[src/rtl/max7219_display_driver_pkg.sv]
// Shared definitions for the MAX7219 display driver: register map, init words,
// FSM state types, digit bundle and word-building helpers.
package max7219_display_driver_pkg;

  localparam logic [7:0] REG_DIGIT0    = 8'h01;
  localparam logic [7:0] REG_DIGIT5    = 8'h06;
  localparam logic [7:0] REG_DECODE    = 8'h09;
  localparam logic [7:0] REG_INTENSITY = 8'h0A;
  localparam logic [7:0] REG_SCANLIM   = 8'h0B;
  localparam logic [7:0] REG_SHUTDOWN  = 8'h0C;
  localparam logic [7:0] REG_TEST      = 8'h0F;

  localparam int N_INIT_WORDS  = 5;
  localparam int N_FRAME_WORDS = 6;

  localparam logic [15:0] W_NORMAL_OP  = {REG_SHUTDOWN, 8'h01};
  localparam logic [15:0] W_TEST_OFF   = {REG_TEST,     8'h00};
  localparam logic [15:0] W_DECODE_ALL = {REG_DECODE,   8'hFF};
  localparam logic [15:0] W_SCAN_0_5   = {REG_SCANLIM,  8'h05};

  typedef enum logic [1:0] {ST_INIT, ST_IDLE, ST_FRAME} seq_state_t;
  typedef enum logic [1:0] {TX_IDLE, TX_SHIFT, TX_TAIL, TX_GAP} tx_state_t;

  // Field order matches the display left to right, so ces_0x sits in the LSBs.
  typedef struct packed {
    logic [2:0] min_x0;
    logic [3:0] min_0x;
    logic [2:0] sec_x0;
    logic [3:0] sec_0x;
    logic [3:0] ces_x0;
    logic [3:0] ces_0x;
  } digits_t;

  function automatic logic [15:0] init_word(input logic [2:0] idx, input logic [3:0] intensity);
    case (idx)
      3'd0:    return W_NORMAL_OP;
      3'd1:    return W_TEST_OFF;
      3'd2:    return W_DECODE_ALL;
      3'd3:    return {REG_INTENSITY, 4'h0, intensity};
      default: return W_SCAN_0_5;
    endcase
  endfunction

  // Digit register N+1 carries digit N; 3-bit tens digits are zero-extended.
  function automatic logic [15:0] digit_word(input logic [2:0] idx, input digits_t d,
                                             input logic [5:0] dp_mask);
    logic [3:0] digit;
    case (idx)
      3'd0:    digit = d.ces_0x;
      3'd1:    digit = d.ces_x0;
      3'd2:    digit = d.sec_0x;
      3'd3:    digit = {1'b0, d.sec_x0};
      3'd4:    digit = d.min_0x;
      default: digit = {1'b0, d.min_x0};
    endcase
    return {REG_DIGIT0 + {5'b0, idx}, dp_mask[idx], 3'b000, digit};
  endfunction

endpackage

[src/rtl/max7219_display_driver_if.sv]
// 3-wire SPI link to the MAX7219 (Cs doubles as the LOAD strobe).
interface max7219_display_driver_if;
  logic Mosi;
  logic Cs;
  logic Clk_SPI;

  modport master (output Mosi, Cs, Clk_SPI);
  modport slave  (input  Mosi, Cs, Clk_SPI);
endinterface

[src/rtl/max7219_display_driver_spi_word_tx.sv]
// Sends one 16-bit word, SPI mode 0, MSB first: Cs low for 33 half periods,
// then a 2-half-period Cs-high gap. done pulses in the last gap cycle and a
// start in that same cycle chains the next word with no extra idle cycle.
module max7219_display_driver_spi_word_tx
  import max7219_display_driver_pkg::*;
#(
  parameter int SPI_HALF = 4
) (
  input  logic        clk,
  input  logic        res,
  input  logic        start,
  input  logic [15:0] word,
  output logic        done,
  output logic        busy,
  max7219_display_driver_if.master spi
);

  localparam int            TW        = $clog2(2 * SPI_HALF);
  localparam logic [TW-1:0] HALF_LAST = TW'(SPI_HALF - 1);
  localparam logic [TW-1:0] GAP_LAST  = TW'(2 * SPI_HALF - 1);

  tx_state_t     state_q, state_d;
  logic [TW-1:0] tick_q;
  logic [3:0]    bit_q;
  logic          hi_q;
  logic [15:0]   shreg_q;
  logic          half_end;
  logic          load;

  assign half_end = (tick_q == HALF_LAST);
  assign done     = (state_q == TX_GAP) && (tick_q == GAP_LAST);
  assign load     = start && ((state_q == TX_IDLE) || done);

  // State register.
  // NOTE: sequential state uses non-blocking assignments so every flop samples pre-edge values.
  always_ff @(posedge clk) begin
    if (res) state_q <= TX_IDLE;
    else     state_q <= state_d;
  end

  // Next state: shift 16 bits, hold Cs for one tail half period, then the Cs-high gap.
  // NOTE: state_d gets a default before the case so no latch is inferred.
  always_comb begin
    state_d = state_q;
    unique case (state_q)
      TX_IDLE:  if (start) state_d = TX_SHIFT;
      TX_SHIFT: if (half_end && hi_q && (bit_q == 4'd15)) state_d = TX_TAIL;
      TX_TAIL:  if (half_end) state_d = TX_GAP;
      TX_GAP:   if (done) state_d = start ? TX_SHIFT : TX_IDLE;
      default:  state_d = TX_IDLE;
    endcase
  end

  // Datapath: half-period tick counter, clock phase, bit counter and shift register.
  always_ff @(posedge clk) begin
    if (res) begin
      tick_q  <= '0;
      bit_q   <= '0;
      hi_q    <= 1'b0;
      shreg_q <= '0;
    end else if (load) begin
      tick_q  <= '0;
      bit_q   <= '0;
      hi_q    <= 1'b0;
      shreg_q <= word;
    end else if ((state_q == TX_IDLE) || (state_d != state_q)) begin
      tick_q <= '0;
      hi_q   <= 1'b0;
    end else if ((state_q == TX_SHIFT) && half_end) begin
      tick_q <= '0;
      hi_q   <= ~hi_q;
      // Mosi advances together with the Clk_SPI falling edge.
      if (hi_q) begin
        shreg_q <= {shreg_q[14:0], 1'b0};
        bit_q   <= bit_q + 4'd1;
      end
    end else begin
      tick_q <= tick_q + 1'b1;
    end
  end

  // Pin decode: Cs low only while shifting or in the tail, Mosi forced low while Cs is high.
  always_comb begin
    spi.Cs      = 1'b1;
    spi.Clk_SPI = 1'b0;
    spi.Mosi    = 1'b0;
    busy        = (state_q != TX_IDLE);
    if (state_q == TX_SHIFT) begin
      spi.Cs      = 1'b0;
      spi.Clk_SPI = hi_q;
      spi.Mosi    = shreg_q[15];
    end else if (state_q == TX_TAIL) begin
      spi.Cs   = 1'b0;
      spi.Mosi = shreg_q[15];
    end
  end

endmodule

[src/rtl/max7219_display_driver.sv]
// Stopwatch display driver: after reset sends the MAX7219 init words, then on
// each (synchronised) rising edge of clk_div with ena high snapshots the six
// digits and sends them as one frame of six register writes.
module max7219_display_driver
  import max7219_display_driver_pkg::*;
#(
  parameter int         SPI_HALF  = 4,
  parameter logic [3:0] INTENSITY = 4'h8,
  parameter logic [5:0] DP_MASK   = 6'b010100
) (
  input  logic       clk,
  input  logic       res,
  input  logic       ena,
  input  logic       clk_div,
  input  logic [3:0] ces_0X,
  input  logic [3:0] ces_X0,
  input  logic [3:0] sec_0X,
  input  logic [2:0] sec_X0,
  input  logic [3:0] min_0X,
  input  logic [2:0] min_X0,
  max7219_display_driver_if.master spi,
  output logic       busy,
  output logic       init_done
);

  seq_state_t  state_q, state_d;
  logic [2:0]  idx_q, idx_d;
  logic [1:0]  sync_q;
  logic        div_prev_q;
  logic        upd;
  logic        pending_q;
  logic        init_done_q;
  logic        frame_start;
  logic        tx_start, tx_done, tx_busy;
  logic [15:0] tx_word;
  digits_t     live, snap_q;

  assign live = {min_X0, min_0X, sec_X0, sec_0X, ces_X0, ces_0X};

  // Two-flop synchroniser for the asynchronous clk_div plus rising-edge detect.
  always_ff @(posedge clk) begin
    if (res) begin
      sync_q     <= '0;
      div_prev_q <= 1'b0;
    end else begin
      sync_q     <= {sync_q[0], clk_div};
      div_prev_q <= sync_q[1];
    end
  end

  assign upd = sync_q[1] & ~div_prev_q;

  // One-deep request flag; an update arriving in the frame-start cycle is kept.
  always_ff @(posedge clk) begin
    if (res)              pending_q <= 1'b0;
    else if (frame_start) pending_q <= upd & ena;
    else if (upd && ena)  pending_q <= 1'b1;
  end

  // Digit snapshot taken in the frame-start cycle.
  // NOTE: snapshot is pure data that is always loaded before it is read, so it carries no reset.
  always_ff @(posedge clk) begin
    if (frame_start) snap_q <= live;
  end

  // Sequencer state register, word index and init-complete flag.
  always_ff @(posedge clk) begin
    if (res) begin
      state_q     <= ST_INIT;
      idx_q       <= '0;
      init_done_q <= 1'b0;
    end else begin
      state_q <= state_d;
      idx_q   <= idx_d;
      if ((state_q == ST_INIT) && (state_d != ST_INIT)) init_done_q <= 1'b1;
    end
  end

  // Next state: idx counts words already started in the current sequence.
  always_comb begin
    state_d     = state_q;
    idx_d       = idx_q;
    frame_start = 1'b0;
    tx_start    = 1'b0;
    unique case (state_q)
      ST_INIT: begin
        if (!tx_busy || tx_done) begin
          if (idx_q != 3'(N_INIT_WORDS)) begin
            tx_start = 1'b1;
            idx_d    = idx_q + 3'd1;
          end else if (pending_q) begin
            // Chain straight into the first frame so a request made during init is served at once.
            state_d     = ST_FRAME;
            frame_start = 1'b1;
            tx_start    = 1'b1;
            idx_d       = 3'd1;
          end else begin
            state_d = ST_IDLE;
            idx_d   = '0;
          end
        end
      end
      ST_IDLE: begin
        if (pending_q && !tx_busy) begin
          state_d     = ST_FRAME;
          frame_start = 1'b1;
          tx_start    = 1'b1;
          idx_d       = 3'd1;
        end
      end
      ST_FRAME: begin
        if (tx_done) begin
          if (idx_q != 3'(N_FRAME_WORDS)) begin
            tx_start = 1'b1;
            idx_d    = idx_q + 3'd1;
          end else begin
            state_d = ST_IDLE;
            idx_d   = '0;
          end
        end
      end
      default: state_d = ST_INIT;
    endcase
  end

  // Outputs: word to send (live digits feed word 0 in the snapshot cycle) and status.
  always_comb begin
    tx_word   = init_word(idx_q, INTENSITY);
    busy      = tx_busy;
    init_done = init_done_q;
    if (frame_start)               tx_word = digit_word(3'd0, live, DP_MASK);
    else if (state_q == ST_FRAME)  tx_word = digit_word(idx_q, snap_q, DP_MASK);
  end

  max7219_display_driver_spi_word_tx #(
    .SPI_HALF(SPI_HALF)
  ) u_tx (
    .clk  (clk),
    .res  (res),
    .start(tx_start),
    .word (tx_word),
    .done (tx_done),
    .busy (tx_busy),
    .spi  (spi)
  );

endmodule

[src/flat_wrapper.sv]
// flat-port wrapper written by rule: the top's interface ports become plain ports
module max7219_display_driver_flat import max7219_display_driver_pkg::*;
#(
  parameter int         SPI_HALF  = 4,
  parameter logic [3:0] INTENSITY = 4'h8,
  parameter logic [5:0] DP_MASK   = 6'b010100
)
  (clk, res, ena, clk_div, ces_0X, ces_X0, sec_0X, sec_X0, min_0X, min_X0, busy, init_done, spi_Mosi, spi_Cs, spi_Clk_SPI);
  max7219_display_driver_if spi_i ();
  input  logic clk;
  input  logic res;
  input  logic ena;
  input  logic clk_div;
  input  logic [3:0] ces_0X;
  input  logic [3:0] ces_X0;
  input  logic [3:0] sec_0X;
  input  logic [2:0] sec_X0;
  input  logic [3:0] min_0X;
  input  logic [2:0] min_X0;
  output logic busy;
  output logic init_done;
  output wire logic [$bits(spi_i.Mosi)-1:0] spi_Mosi;
  output wire logic [$bits(spi_i.Cs)-1:0] spi_Cs;
  output wire logic [$bits(spi_i.Clk_SPI)-1:0] spi_Clk_SPI;
  assign spi_Mosi = spi_i.Mosi;
  assign spi_Cs = spi_i.Cs;
  assign spi_Clk_SPI = spi_i.Clk_SPI;
  max7219_display_driver #(.SPI_HALF(SPI_HALF), .INTENSITY(INTENSITY), .DP_MASK(DP_MASK)) u_core (.clk(clk), .res(res), .ena(ena), .clk_div(clk_div), .ces_0X(ces_0X), .ces_X0(ces_X0), .sec_0X(sec_0X), .sec_X0(sec_X0), .min_0X(min_0X), .min_X0(min_X0), .spi(spi_i), .busy(busy), .init_done(init_done));
endmodule
[config.mk]
export PLATFORM = ihp-sg13g2
export DESIGN_NAME = max7219_display_driver_flat
export DESIGN_NICKNAME = d
export VERILOG_FILES = /design/src/rtl/max7219_display_driver_pkg.sv /design/src/rtl/max7219_display_driver_if.sv /design/src/rtl/max7219_display_driver_spi_word_tx.sv /design/src/rtl/max7219_display_driver.sv /design/src/flat_wrapper.sv
export SDC_FILE = /design/constraint.sdc
export NUM_CORES = 1
export LEC_CHECK = 0
export ABC_AREA = 1
export BUFFER_PORTS_ARGS = -buffer_cell sg13g2_buf_2
export CELL_PAD_IN_SITES_DETAIL_PLACEMENT = 0
export CELL_PAD_IN_SITES_GLOBAL_PLACEMENT = 1
export CORE_MARGIN = 20
export CORE_UTILIZATION = 26
export DETAILED_ROUTE_END_ITERATION = 8
export PLACE_DENSITY_LB_ADDON = 0.12
export RECOVER_POWER = 50
export SETUP_SLACK_MARGIN = 0.2
export SLEW_MARGIN = 20
export SYNTH_ARGS = -nofsm -noshare
export SYNTH_HDL_FRONTEND = slang
export SYNTH_HIERARCHICAL = 1
export SYNTH_SLANG_ARGS = --single-unit
[constraint.sdc]
create_clock -name clk -period 1.9 [get_ports clk]
set_input_delay 0.095 -clock clk [delete_from_list [all_inputs] [get_ports clk]]
set_output_delay 0.095 -clock clk [all_outputs]
set_load 0.03 [all_outputs]
Word-level counts from Yosys, hierarchy flattened
Memories as Yosys holds them, arrays and structs flattened. A register that Yosys moved wholly into a read port is not among the register bits.
Index checks and enable logic that the tools add are counted.
Storage, ports and cells
  memory bits (read-only): 8
  bits in registers: 58
  output and inout port bits: 5
  input port bits: 26
  memories: 1
Cells by class
  add/subtract/negate cells: 4
  mux-type cells: 48
  reductions and logical operators: 27
  bitwise gates (word level): 5
  order comparisons: 1
  eq/ne operators: 19
Memories
  (no name shown): words 8, width 1, rd ports 1, clocked after memory_dff 1, wr ports 0, RTL line max7219_display_driver_pkg.sv:56  | return {REG_DIGIT0 + {5'b0, idx}, dp_mask[idx], 3'b000, digit};
Operators with widths (count)
  $mux 16: 6
  $pmux 11 s4: 1
  $mux 3: 7
  $mux 2: 10
  $pmux 4 s5: 1
  $mux 1: 18
  $reduce_bool 2->1: 5
  $eq 3x2->1 const B: 3
  $pmux 3 s3: 1
  $logic_and 1x1->1: 8
  $pmux 2 s4: 1
  $add 3x1->3 const B: 2
  $eq 2x2->1 const B: 3
  $eq 3x3->1 const B: 2
  $ne 3x3->1 const B: 2
  $pmux 2 s3: 1
  $reduce_and 3->1: 2
  $add 1x3->4 const A: 1
  $add 4x1->4 const B: 1
  $eq 2x1->1 const B: 2
  $eq 4x4->1 const B: 1
  $logic_not 2->1: 2
  $lt 3x4->1 const B: 1
  $ne 2x1->1 const B: 2
  other kinds (15): 21

Depth between registers and ports, before layout
Gate-level depths: netlist of run 1.
  depth in word-level cells: 12
  mapped depth: 17

Hierarchy
The synthesis of run 1 kept the hierarchy.
Modules (own cells, without submodules)
  max7219_display_driver: times used 1, area an instance 3232.9 sq um, seq. area each 1616.6 sq um, cells an instance 200
  max7219_display_driver_spi_word_tx: times used 1, area an instance 2863.1 sq um, seq. area each 1273.7 sq um, cells an instance 203

Worst setup path before layout of run 1
OpenSTA, ideal clock, no wires.
  kind: register -> register
  from: register u_core.u_tx.tick_q[0]
  to: register u_core.u_tx.shreg_q[9]
  stages on the path, launching flop included: 18
  slack: 366 ps
  period minus slack after synthesis: 1534 ps
  data required time: 1768 ps
  setup time: 132 ps
  path buffers: 2
  data arrival time: 1402 ps
  path through: dfrbpq_1 -> nand2_2 -> nor2b_2 -> nand2_1 -> inv_1 -> inv_1 -> a21oi_1 -> o21ai_1 -> nand3_1 -> nand3_1 -> nand2_1 -> nor2_1 -> nand3_1 -> buf_4 -> nand2_2 -> buf_8 -> nand2_2 -> a21oi_2
Between the ends
  word-level cells in the longest chain between the ends: 12
  elaborated cells between the ends (all ways): 28
  those cells by class: 4 x eq/ne; 13 x mux; 11 x reduce/logical
RTL lines
  start, declared: RTL line max7219_display_driver_spi_word_tx.sv:23  | logic [TW-1:0] tick_q;
  start signal, assigned: RTL line max7219_display_driver_spi_word_tx.sv:78  | tick_q <= tick_q + 1'b1;
  $eq 3x3->1 (*): RTL line max7219_display_driver_spi_word_tx.sv:31  | assign done = (state_q == TX_GAP) && (tick_q == GAP_LAST);
  $logic_and 1x1->1 (*): RTL line max7219_display_driver_spi_word_tx.sv:31
  via u_core.tx_done: RTL line max7219_display_driver.sv:34  | logic tx_start, tx_done, tx_busy;
  $logic_or 1x1->1: RTL line max7219_display_driver.sv:87  | if (!tx_busy || tx_done) begin
  $mux 1: RTL line max7219_display_driver.sv:87
  $pmux 1 s3 (*): RTL line max7219_display_driver.sv:85  | unique case (state_q)
  via u_core.tx_start: RTL line max7219_display_driver.sv:34
  $mux 1: RTL line max7219_display_driver_spi_word_tx.sv:49  | TX_GAP: if (done) state_d = start ? TX_SHIFT : TX_IDLE;
  $mux 2: RTL line max7219_display_driver_spi_word_tx.sv:49
  $pmux 2 s4: RTL line max7219_display_driver_spi_word_tx.sv:45  | unique case (state_q)
  $ne 2x2->1: RTL line max7219_display_driver_spi_word_tx.sv:66  | end else if ((state_q == TX_IDLE) || (state_d != state_q)) begin
  $logic_or 1x1->1: RTL line max7219_display_driver_spi_word_tx.sv:66
  $ne 2x2->1 (no line)
  $reduce_and 3->1 (no line)
  end signal, assigned: RTL line max7219_display_driver_spi_word_tx.sv:65  | shreg_q <= word;
  end signal, assigned: RTL line max7219_display_driver_spi_word_tx.sv:74  | shreg_q <= {shreg_q[14:0], 1'b0};
  end, declared: RTL line max7219_display_driver_spi_word_tx.sv:26  | logic [15:0] shreg_q;
Mark *: on every way through the listed nets, which the timed path passes. The rest lies on a longest branch.
A chain may end at the register's enable or synchronous reset.

Worst setup path in the final report of run 1
  from: register u_core.u_tx.tick_q[0]
  to: register u_core/snap_q[14] (netlist bit)
Between the ends
  word-level cells in the longest chain between the ends: 5
RTL lines
  $eq 3x3->1: RTL line max7219_display_driver_spi_word_tx.sv:31
  $logic_and 1x1->1: RTL line max7219_display_driver_spi_word_tx.sv:31
  via u_core.tx_done: RTL line max7219_display_driver.sv:34
  $logic_or 1x1->1: RTL line max7219_display_driver.sv:87
  $mux 1: RTL line max7219_display_driver.sv:87
  $pmux 1 s2: RTL line max7219_display_driver.sv:85
  end signal, assigned: RTL line max7219_display_driver.sv:63  | if (frame_start) snap_q <= live;
  end, declared: RTL line max7219_display_driver.sv:36  | digits_t live, snap_q;
The timed path passes the listed nets, and every way through them passes these cells.

==> results of run 1 <==
## per-layer routing
metal | wire (um) | global-route usage (%) | vias up
Metal2 | 6300 | 10.9 | 1199
Metal4 | 67 | 0 | 0
Metal5 | 0 | 0 | -
Metal3 | 5630 | 7.97 | 14
Metal1 | - | - | 1635
## Yosys cell counts, types with 9 or more instances
cell and count:
nand2_1 65, dfrbpq_1 59, inv_1 45, a21oi_1 31, nand3_1 31, nor2_1 30
o21ai_1 26, mux2_1 18, nand2_2 17, a21oi_2 10, nor2b_1 10, a22oi_1 9
nor3_1 9
## per-stage QoR
| stage | area, um2 | utilization, % |
|---|---|---|
| global route | 8200 | 36.4 |
| detailed placement | 6780 | 30.1 |
| floorplan | 6530 | - |
| global placement | 6780 | 30.1 |
| CTS | 8000 | 35.5 |
| finish | 8200 | 36.4 |
## report_power, final
part | switching (mW) | internal [mW]
Sequential | 0.0853 | 1.97
Clock | 0.494 | 1.27
Combinational | 0.466 | 0.353
Total | 1.05 | 3.59
## registers in the layout, summed over array words and instances (netlist names), named ones only
register / count
u_core/div_prev_q: 1
u_core/idx_q: 3
u_core/init_done: 1
u_core/pending_q: 1
u_core/snap_q: 22
u_core/state_q: 2
u_core/sync_q: 2
u_core/u_tx/bit_q: 4
u_core/u_tx/hi_q: 1
u_core/u_tx/shreg_q: 16
u_core/u_tx/state_q: 2
u_core/u_tx/tick_q: 3
## path summary, 6_finish.rpt
kind | start | end | slack, ns | depth (start not counted)
max | u_core/u_tx/tick_q[0]$_SDFF_PP0_ | u_core/snap_q[14]$_DFFE_PP_ | 0.26 | 13
min | u_core/sync_q[0]$_SDFF_PP0_ | u_core/sync_q[1]$_SDFF_PP0_ | 0.26 | 1
max reg2reg | u_core/u_tx/tick_q[0]$_SDFF_PP0_ | u_core/snap_q[14]$_DFFE_PP_ | 0.26 | 13
min reg2reg | u_core/sync_q[0]$_SDFF_PP0_ | u_core/sync_q[1]$_SDFF_PP0_ | 0.26 | 1
## worst register-to-register path, stage delays in order (launching register included)
cell	delay (ns)
dfrbpq_2	0.19
nand2_2	0.06
nor2b_2	0.06
nand2_1	0.14
inv_4	0.06
inv_1	0.06
a21oi_2	0.07
buf_1	0.10
nand2_2	0.06
nand2_2	0.07
buf_8	0.10
buf_1	0.18
buf_1	0.17
mux2_1	0.18
## layout by cell type (no fill, tap or decap), types with 2 or more instances in the layout
| cell type | instances |
|---|---|
| inv_2 | 3 |
| dlygate4sd3_1 | 25 |
| nor3_1 | 9 |
| o21ai_1 | 26 |
| dfrbpq_1 | 56 |
| a221oi_1 | 2 |
| buf_16 | 16 |
| mux2_1 | 18 |
| nand4_1 | 2 |
| nor2b_1 | 10 |
| nand2_2 | 17 |
| a22oi_1 | 9 |
| buf_4 | 6 |
| xnor2_1 | 2 |
| a21oi_2 | 11 |
| inv_1 | 49 |
| buf_2 | 29 |
| nand2_1 | 65 |
| buf_8 | 6 |
| nand3b_1 | 3 |
| tiehi | 59 |
| nor2_1 | 30 |
| nand3_1 | 31 |
| nor2_2 | 5 |
| dfrbpq_2 | 3 |
| a21oi_1 | 30 |
| inv_4 | 2 |
| tielo | 4 |
| buf_1 | 39 |
## kinds of logic (layout without fill, tap and decap cells)
family | Yosys count | count (layout) | synth area share, %
flip-flops | 59 | 59 | 47.4
AND/OR/NAND/NOR | 175 | 175 | 24.2
buffers and inverters | 68 | 175 | 9.29
other | 3 | 63 | 0.357
multiplexers | 18 | 18 | 5.36
XOR/XNOR | 2 | 2 | 0.476
AO/OA/AOI/OAI | 78 | 78 | 12.9
## cell type report
cell class / instances / area, um2 / area share (%)
multi-input cells: 273 / 2620 / 32.0
clock inverters: 5 / 27.2 / 0.332
tie cells: 63 / 457 / 5.58
repair buffers: 104 / 1160 / 14.1
flip-flops and latches: 59 / 2900 / 35.3
inverters: 49 / 283 / 3.45
clock buffers: 17 / 749 / 9.14
## what timing repair did
action / CTS / global route
setup buffers: 2 / 15
pin swaps: 0 / 5
hold buffers: 25 / 0
resized for setup: 3 / 27
endpoints found under the hold margin: 26 / 0
setup endpoints to repair: 26 / 29
==> flow_metrics.tcl, run 1 <==
set metrics [dict create \
    drv_fanout 1 \
    yosysTopAreaCell "dfrbpq_1" \
    die_h_um 193 \
    synth-main-ff-cell "dfrbpq_1" \
    slowest_stage "dfrbpq_2" \
    wl_mm 12.0 \
    hold_class "reg2reg" \
    port_buffers 30 \
    powerDensity_mw_per_mm2 565 \
    violations "fanout limit" \
    drive_gt1_share_pct 17.4 \
    htree_levels 4 \
    grt_pass1_vias 3128 \
    hold_violations 0 \
    clock_latency_ns 0.30 \
    fin_tns_setup_ns 0 \
    cp.buffers_inverters 6 \
    dpl.hpwl_mm 9.13 \
    antenna_left 0 \
    cts-buffers-inserted 17 \
    syn2layout_area_growth_pct 34.4 \
    startpoint_type "register" \
    clock_path_buffers 2 \
    setup.worst_path.end_class "register" \
    cts_tree "built" \
    place_inst 506 \
    grt-ovfl-total 0 \
    die_w_um 193 \
    final_nets 593 \
    vias 2848 \
    yosys_warnings 5 \
    holdWs_ns 0.259 \
    seq_area_frac_synth_pct 47.4 \
    vdd_drop_max_mv 11.9 \
    fmax_mhz 609 \
    worstSetupPathType "reg2reg" \
    fin_crit_sh_pct 86.4 \
    die_area_mm2 0.0373 \
    status "complete, but fails checks" \
    track_usage_pct 4.63 \
    wl_per_cell_um 21.0 \
    drt_iter0_markers 87 \
    synth.avg_cell_area_um2 15.1 \
    tightest_slew_ns 0.307 \
    grt_start_max_net_pins 17 \
    antenna_cells 0 \
    coreArea_mm2 0.0225 \
    path_clk_slew_ns 0.03 \
    nWellTaps 0 \
    firstDrtPassIters 4 \
    finalMaxSlewViolations 0 \
    synth_area_leaders "dfrbpq_1, nand2_1, mux2_1" \
    path_cells "nand2_2, nor2b_2, nand2_1, inv_4, inv_1, a21oi_2, buf_1, nand2_2, nand2_2, buf_8, buf_1, buf_1, mux2_1" \
    synth_area_mm2 0.00610 \
    syn-instance-count 403 \
    synth.distinct_cells 29 \
    slew_headroom_pct 87.8 \
    place_ws_ns 0.125 \
    rows 39 \
    fin_cells 570 \
    synth_seq_cells 59 \
    maxCapViolCount 0 \
    antenna_found_initial 0 \
    cp_max_fo 8 \
    cts-root-buf "buf_8" \
    p_leak_nw 935 \
    fin_skew_ns 0.00804 \
    setup_viol 0 \
    critical-path-top-delay-family "buffers and inverters" \
    drc_errors 0 \
    grt_first_pass_wirelength_mm 19.2 \
    n_fill_cell 1491 \
    rsz0062_at_grt "true" \
    crit_arrival_ns 1.82 \
    design.portCount 31 \
    finalPower_mw 4.63 \
    globalplace.congestion 0.474 \
    cp.required_ns 2.08 \
    start_util_pct 27.1 \
    setup_slack_ns 0.258 \
    synth_top_area_share_pct 47.4 \
    vias_per_cell 5.00 \
    max_stage_delay_ns 0.19 \
    min_period_ns 1.64 \
    clock-sinks 59 \
]
(Power assumes the default switching activity.)
==> run 2: changes to the inputs <==
--- a/config.mk
+++ b/config.mk
@@ -18,5 +18,4 @@
 export SLEW_MARGIN = 20
 export SYNTH_ARGS = -nofsm -noshare
 export SYNTH_HDL_FRONTEND = slang
-export SYNTH_HIERARCHICAL = 1
 export SYNTH_SLANG_ARGS = --single-unit
==> run 2 against run 1 <==
The flow still finishes with violations (fanout limit). First-iteration DRC count is 18% lower. Clock skew is 0.00084 ns higher. Critical endpoint is now u_core.u_tx.shreg_q[1]$_SDFFE_PP0P_. Combinational power is 21% lower. Hold slack worse by 0.24 ns. Register-to-register slack better by 0.06 ns.
==> flow_metrics.tcl, run 2 <==
set metrics [dict create \
    n_fill_cell 1399 \
    grt_pass1_vias 2807 \
    maxCapViolCount 0 \
    fin_skew_ns 0.00888 \
    setup.worst_path.end_class "register" \
    synth_area_mm2 0.00576 \
    die_h_um 189 \
    track_usage_pct 4.37 \
    regToRegEndpoint "u_core.u_tx.shreg_q[1]$_SDFFE_PP0P_" \
    globalplace.congestion 0.487 \
    hold_depth 3 \
    powerDensity_mw_per_mm2 553 \
    coreArea_mm2 0.0213 \
    cts-buffers-inserted 17 \
    synth_seq_cells 59 \
    fin_crit_sh_pct 83.0 \
    wl_mm 11.0 \
    grt_first_pass_wirelength_mm 17.6 \
    synth-main-ff-cell "dfrbpq_1" \
    drv_fanout 1 \
    critPathLaunch "u_core.u_tx.tick_q[0]$_SDFF_PP0_" \
    largest_register "u_core.snap_q" \
    seq_area_frac_synth_pct 50.2 \
    antenna_found_initial 0 \
    min_period_ns 1.58 \
    wl_per_cell_um 21.2 \
    synth_compound_area_share_pct 11.2 \
    cp.required_ns 2.06 \
    path_clk_slew_ns 0.03 \
    crit_arrival_ns 1.74 \
    hold_violations 0 \
    yosysMostFrequentCell "dfrbpq_1" \
    r2r_slack_ns 0.32 \
    antenna_cells 0 \
    min_from "ces_0X[1]" \
    cts-root-buf "buf_8" \
    synth.area.mux_share_pct 5.35 \
    synth.avg_cell_area_um2 15.9 \
    finalPower_mw 4.28 \
    drt_iter0_markers 71 \
    nWellTaps 0 \
    fin_cells 520 \
    largest_reg_flops 22 \
    slew_headroom_pct 85.3 \
    grt-ovfl-total 0 \
    rsz0062_at_grt "false" \
    finalMaxSlewViolations 0 \
    drc_errors 0 \
    clock_path_buffers 2 \
    yosys_warnings 1 \
    clock-sinks 59 \
    p_leak_nw 891 \
    reg.largest.list "u_core.snap_q x22, u_core.u_tx.shreg_q x16, u_core.u_tx.bit_q x4" \
    synth_area_leaders "dfrbpq_1, nor2_1, nand2_2" \
    cp_max_fo 8 \
    mostFrequentLayoutCells "tiehi, dfrbpq_1, nor2_1" \
    rows 38 \
    startpoint_type "register" \
    drive_gt1_share_pct 20.2 \
    yosysTopAreaCell "dfrbpq_1" \
    vias_per_cell 5.08 \
    die_w_um 189 \
    syn-instance-count 362 \
    hold_class "in2reg" \
    port_buffers 30 \
    antenna_left 0 \
    design.portCount 31 \
    min_to "u_core.snap_q[1]$_DFFE_PP_" \
    htree_levels 4 \
    tightest_slew_ns 0.367 \
    violations "fanout limit" \
    synth_top_area_share_pct 50.2 \
    vdd_drop_max_mv 11.0 \
    dpl.hpwl_mm 8.39 \
    syn2layout_area_growth_pct 34.4 \
    fin_tns_setup_ns 0 \
    place_inst 455 \
    yosys.area_share.simple_pct 25.6 \
    die_area_mm2 0.0357 \
    final_nets 543 \
    vias 2641 \
    start_util_pct 27.0 \
    final_common_cell "tiehi" \
    reg2regPathDepth 13 \
    synth_comb_area_leader "simple AND/OR/NAND/NOR gates" \
    status "complete, but fails checks" \
    clock_latency_ns 0.29 \
    synth-xor-area-share_pct 0.504 \
    synth.distinct_cells 30 \
    setup_viol 0 \
    firstDrtPassIters 4 \
    grt_start_max_net_pins 17 \
    r2r-start "u_core.u_tx.tick_q[0]$_SDFF_PP0_" \
    cts_tree "built" \
    synth_commonest_cells "dfrbpq_1, nor2_1, inv_1" \
    worstSetupPathType "reg2reg" \
    fmax_mhz 634 \
]
==> run 2: changes by cell type in the layout (fill, tap and decap cells not counted), sizes merged, moves of 3 or more <==
cell and change:
nor2 +30, nand2 -21, nand3 -21, buf -12, a21oi -11, o21ai -11, inv -10, a22oi +5
tielo -4, nand2b +3
==> run 2: how the worst max path moves through the flow <==
stage                                                 endpoint  slack (ns)  cells after the start
after floorplan           u_core.u_tx.shreg_q[10]$_SDFFE_PP0P_        0.60                     12
after global placement    u_core.u_tx.shreg_q[12]$_SDFFE_PP0P_        0.22                     13
after detailed placement  u_core.u_tx.shreg_q[12]$_SDFFE_PP0P_        0.20                     13
after CTS                 u_core.u_tx.shreg_q[12]$_SDFFE_PP0P_        0.22                     13
after global routing       u_core.u_tx.shreg_q[1]$_SDFFE_PP0P_        0.11                     13
final                      u_core.u_tx.shreg_q[1]$_SDFFE_PP0P_        0.32                     13
==> run 2: cells by family (layout without fill, tap and decap cells) <==
logic type             Yosys count  after routing
buffers and inverters           52            152
multiplexers                    17             17
flip-flops                      59             59
AND/OR/NAND/NOR                166            166
other                            1             59
XOR/XNOR                         2              2
AO/OA/AOI/OAI                   65             65
==> run 2: cell type report <==
class,count,area (um2),share of cell area [%]
clock buffers,17,749,9.68
clock inverters,5,27.2,0.352
inverters,39,230,2.98
multi-input cells,250,2450,31.7
flip-flops and latches,59,2890,37.4
tie cells,59,428,5.53
repair buffers,91,960,12.4
==> run 2: critical path: stages, from the launching register on <==
cell	delay [ns]
dfrbpq_1	0.19
nand2_1	0.11
nor2b_2	0.10
nand2_1	0.11
nand2_2	0.06
nand2_1	0.09
nand2_1	0.08
nand2_2	0.10
buf_1	0.18
nor2_1	0.15
nand3b_1	0.11
nand2_1	0.07
nand2_2	0.04
a21oi_1	0.05
==> run 2: per-layer routing <==
| metal | share of wire, % | global-route usage (%) | routed length [um] |
|---|---|---|---|
| Metal3 | 46 | 7.26 | 5030 |
| Metal2 | 54 | 10.6 | 5920 |
| Metal4 | 0.69 | 0 | 76 |
| Metal5 | 0 | 0 | 0 |
==> run 2: power by group <==
group,switching [mW],internal [mW]
combinational,0.386,0.260
sequential,0.0508,1.83
clock,0.486,1.26
total,0.923,3.36
==> run 2: repair_timing <==
action / 4_1_cts / 5_1_grt
endpoints found under the hold margin: 24 / 0
hold buffers: 24 / 0
pin swaps: 0 / 5
setup buffers: 0 / 19
resized for setup: 2 / 10
setup endpoints to repair: 5 / 28
==> run 2: through the flow <==
step	utilization (%)	area, um2	hold slack, ns	worst slack (ns)
after floorplan	-	6180	0.185	0.600
after global placement	30.1	6410	0.248	0.217
after detailed placement	30.1	6410	0.252	0.203
after CTS	35.6	7590	0.00903	0.221
after global routing	36.3	7740	0.0416	0.112
final	36.3	7740	0.0217	0.322
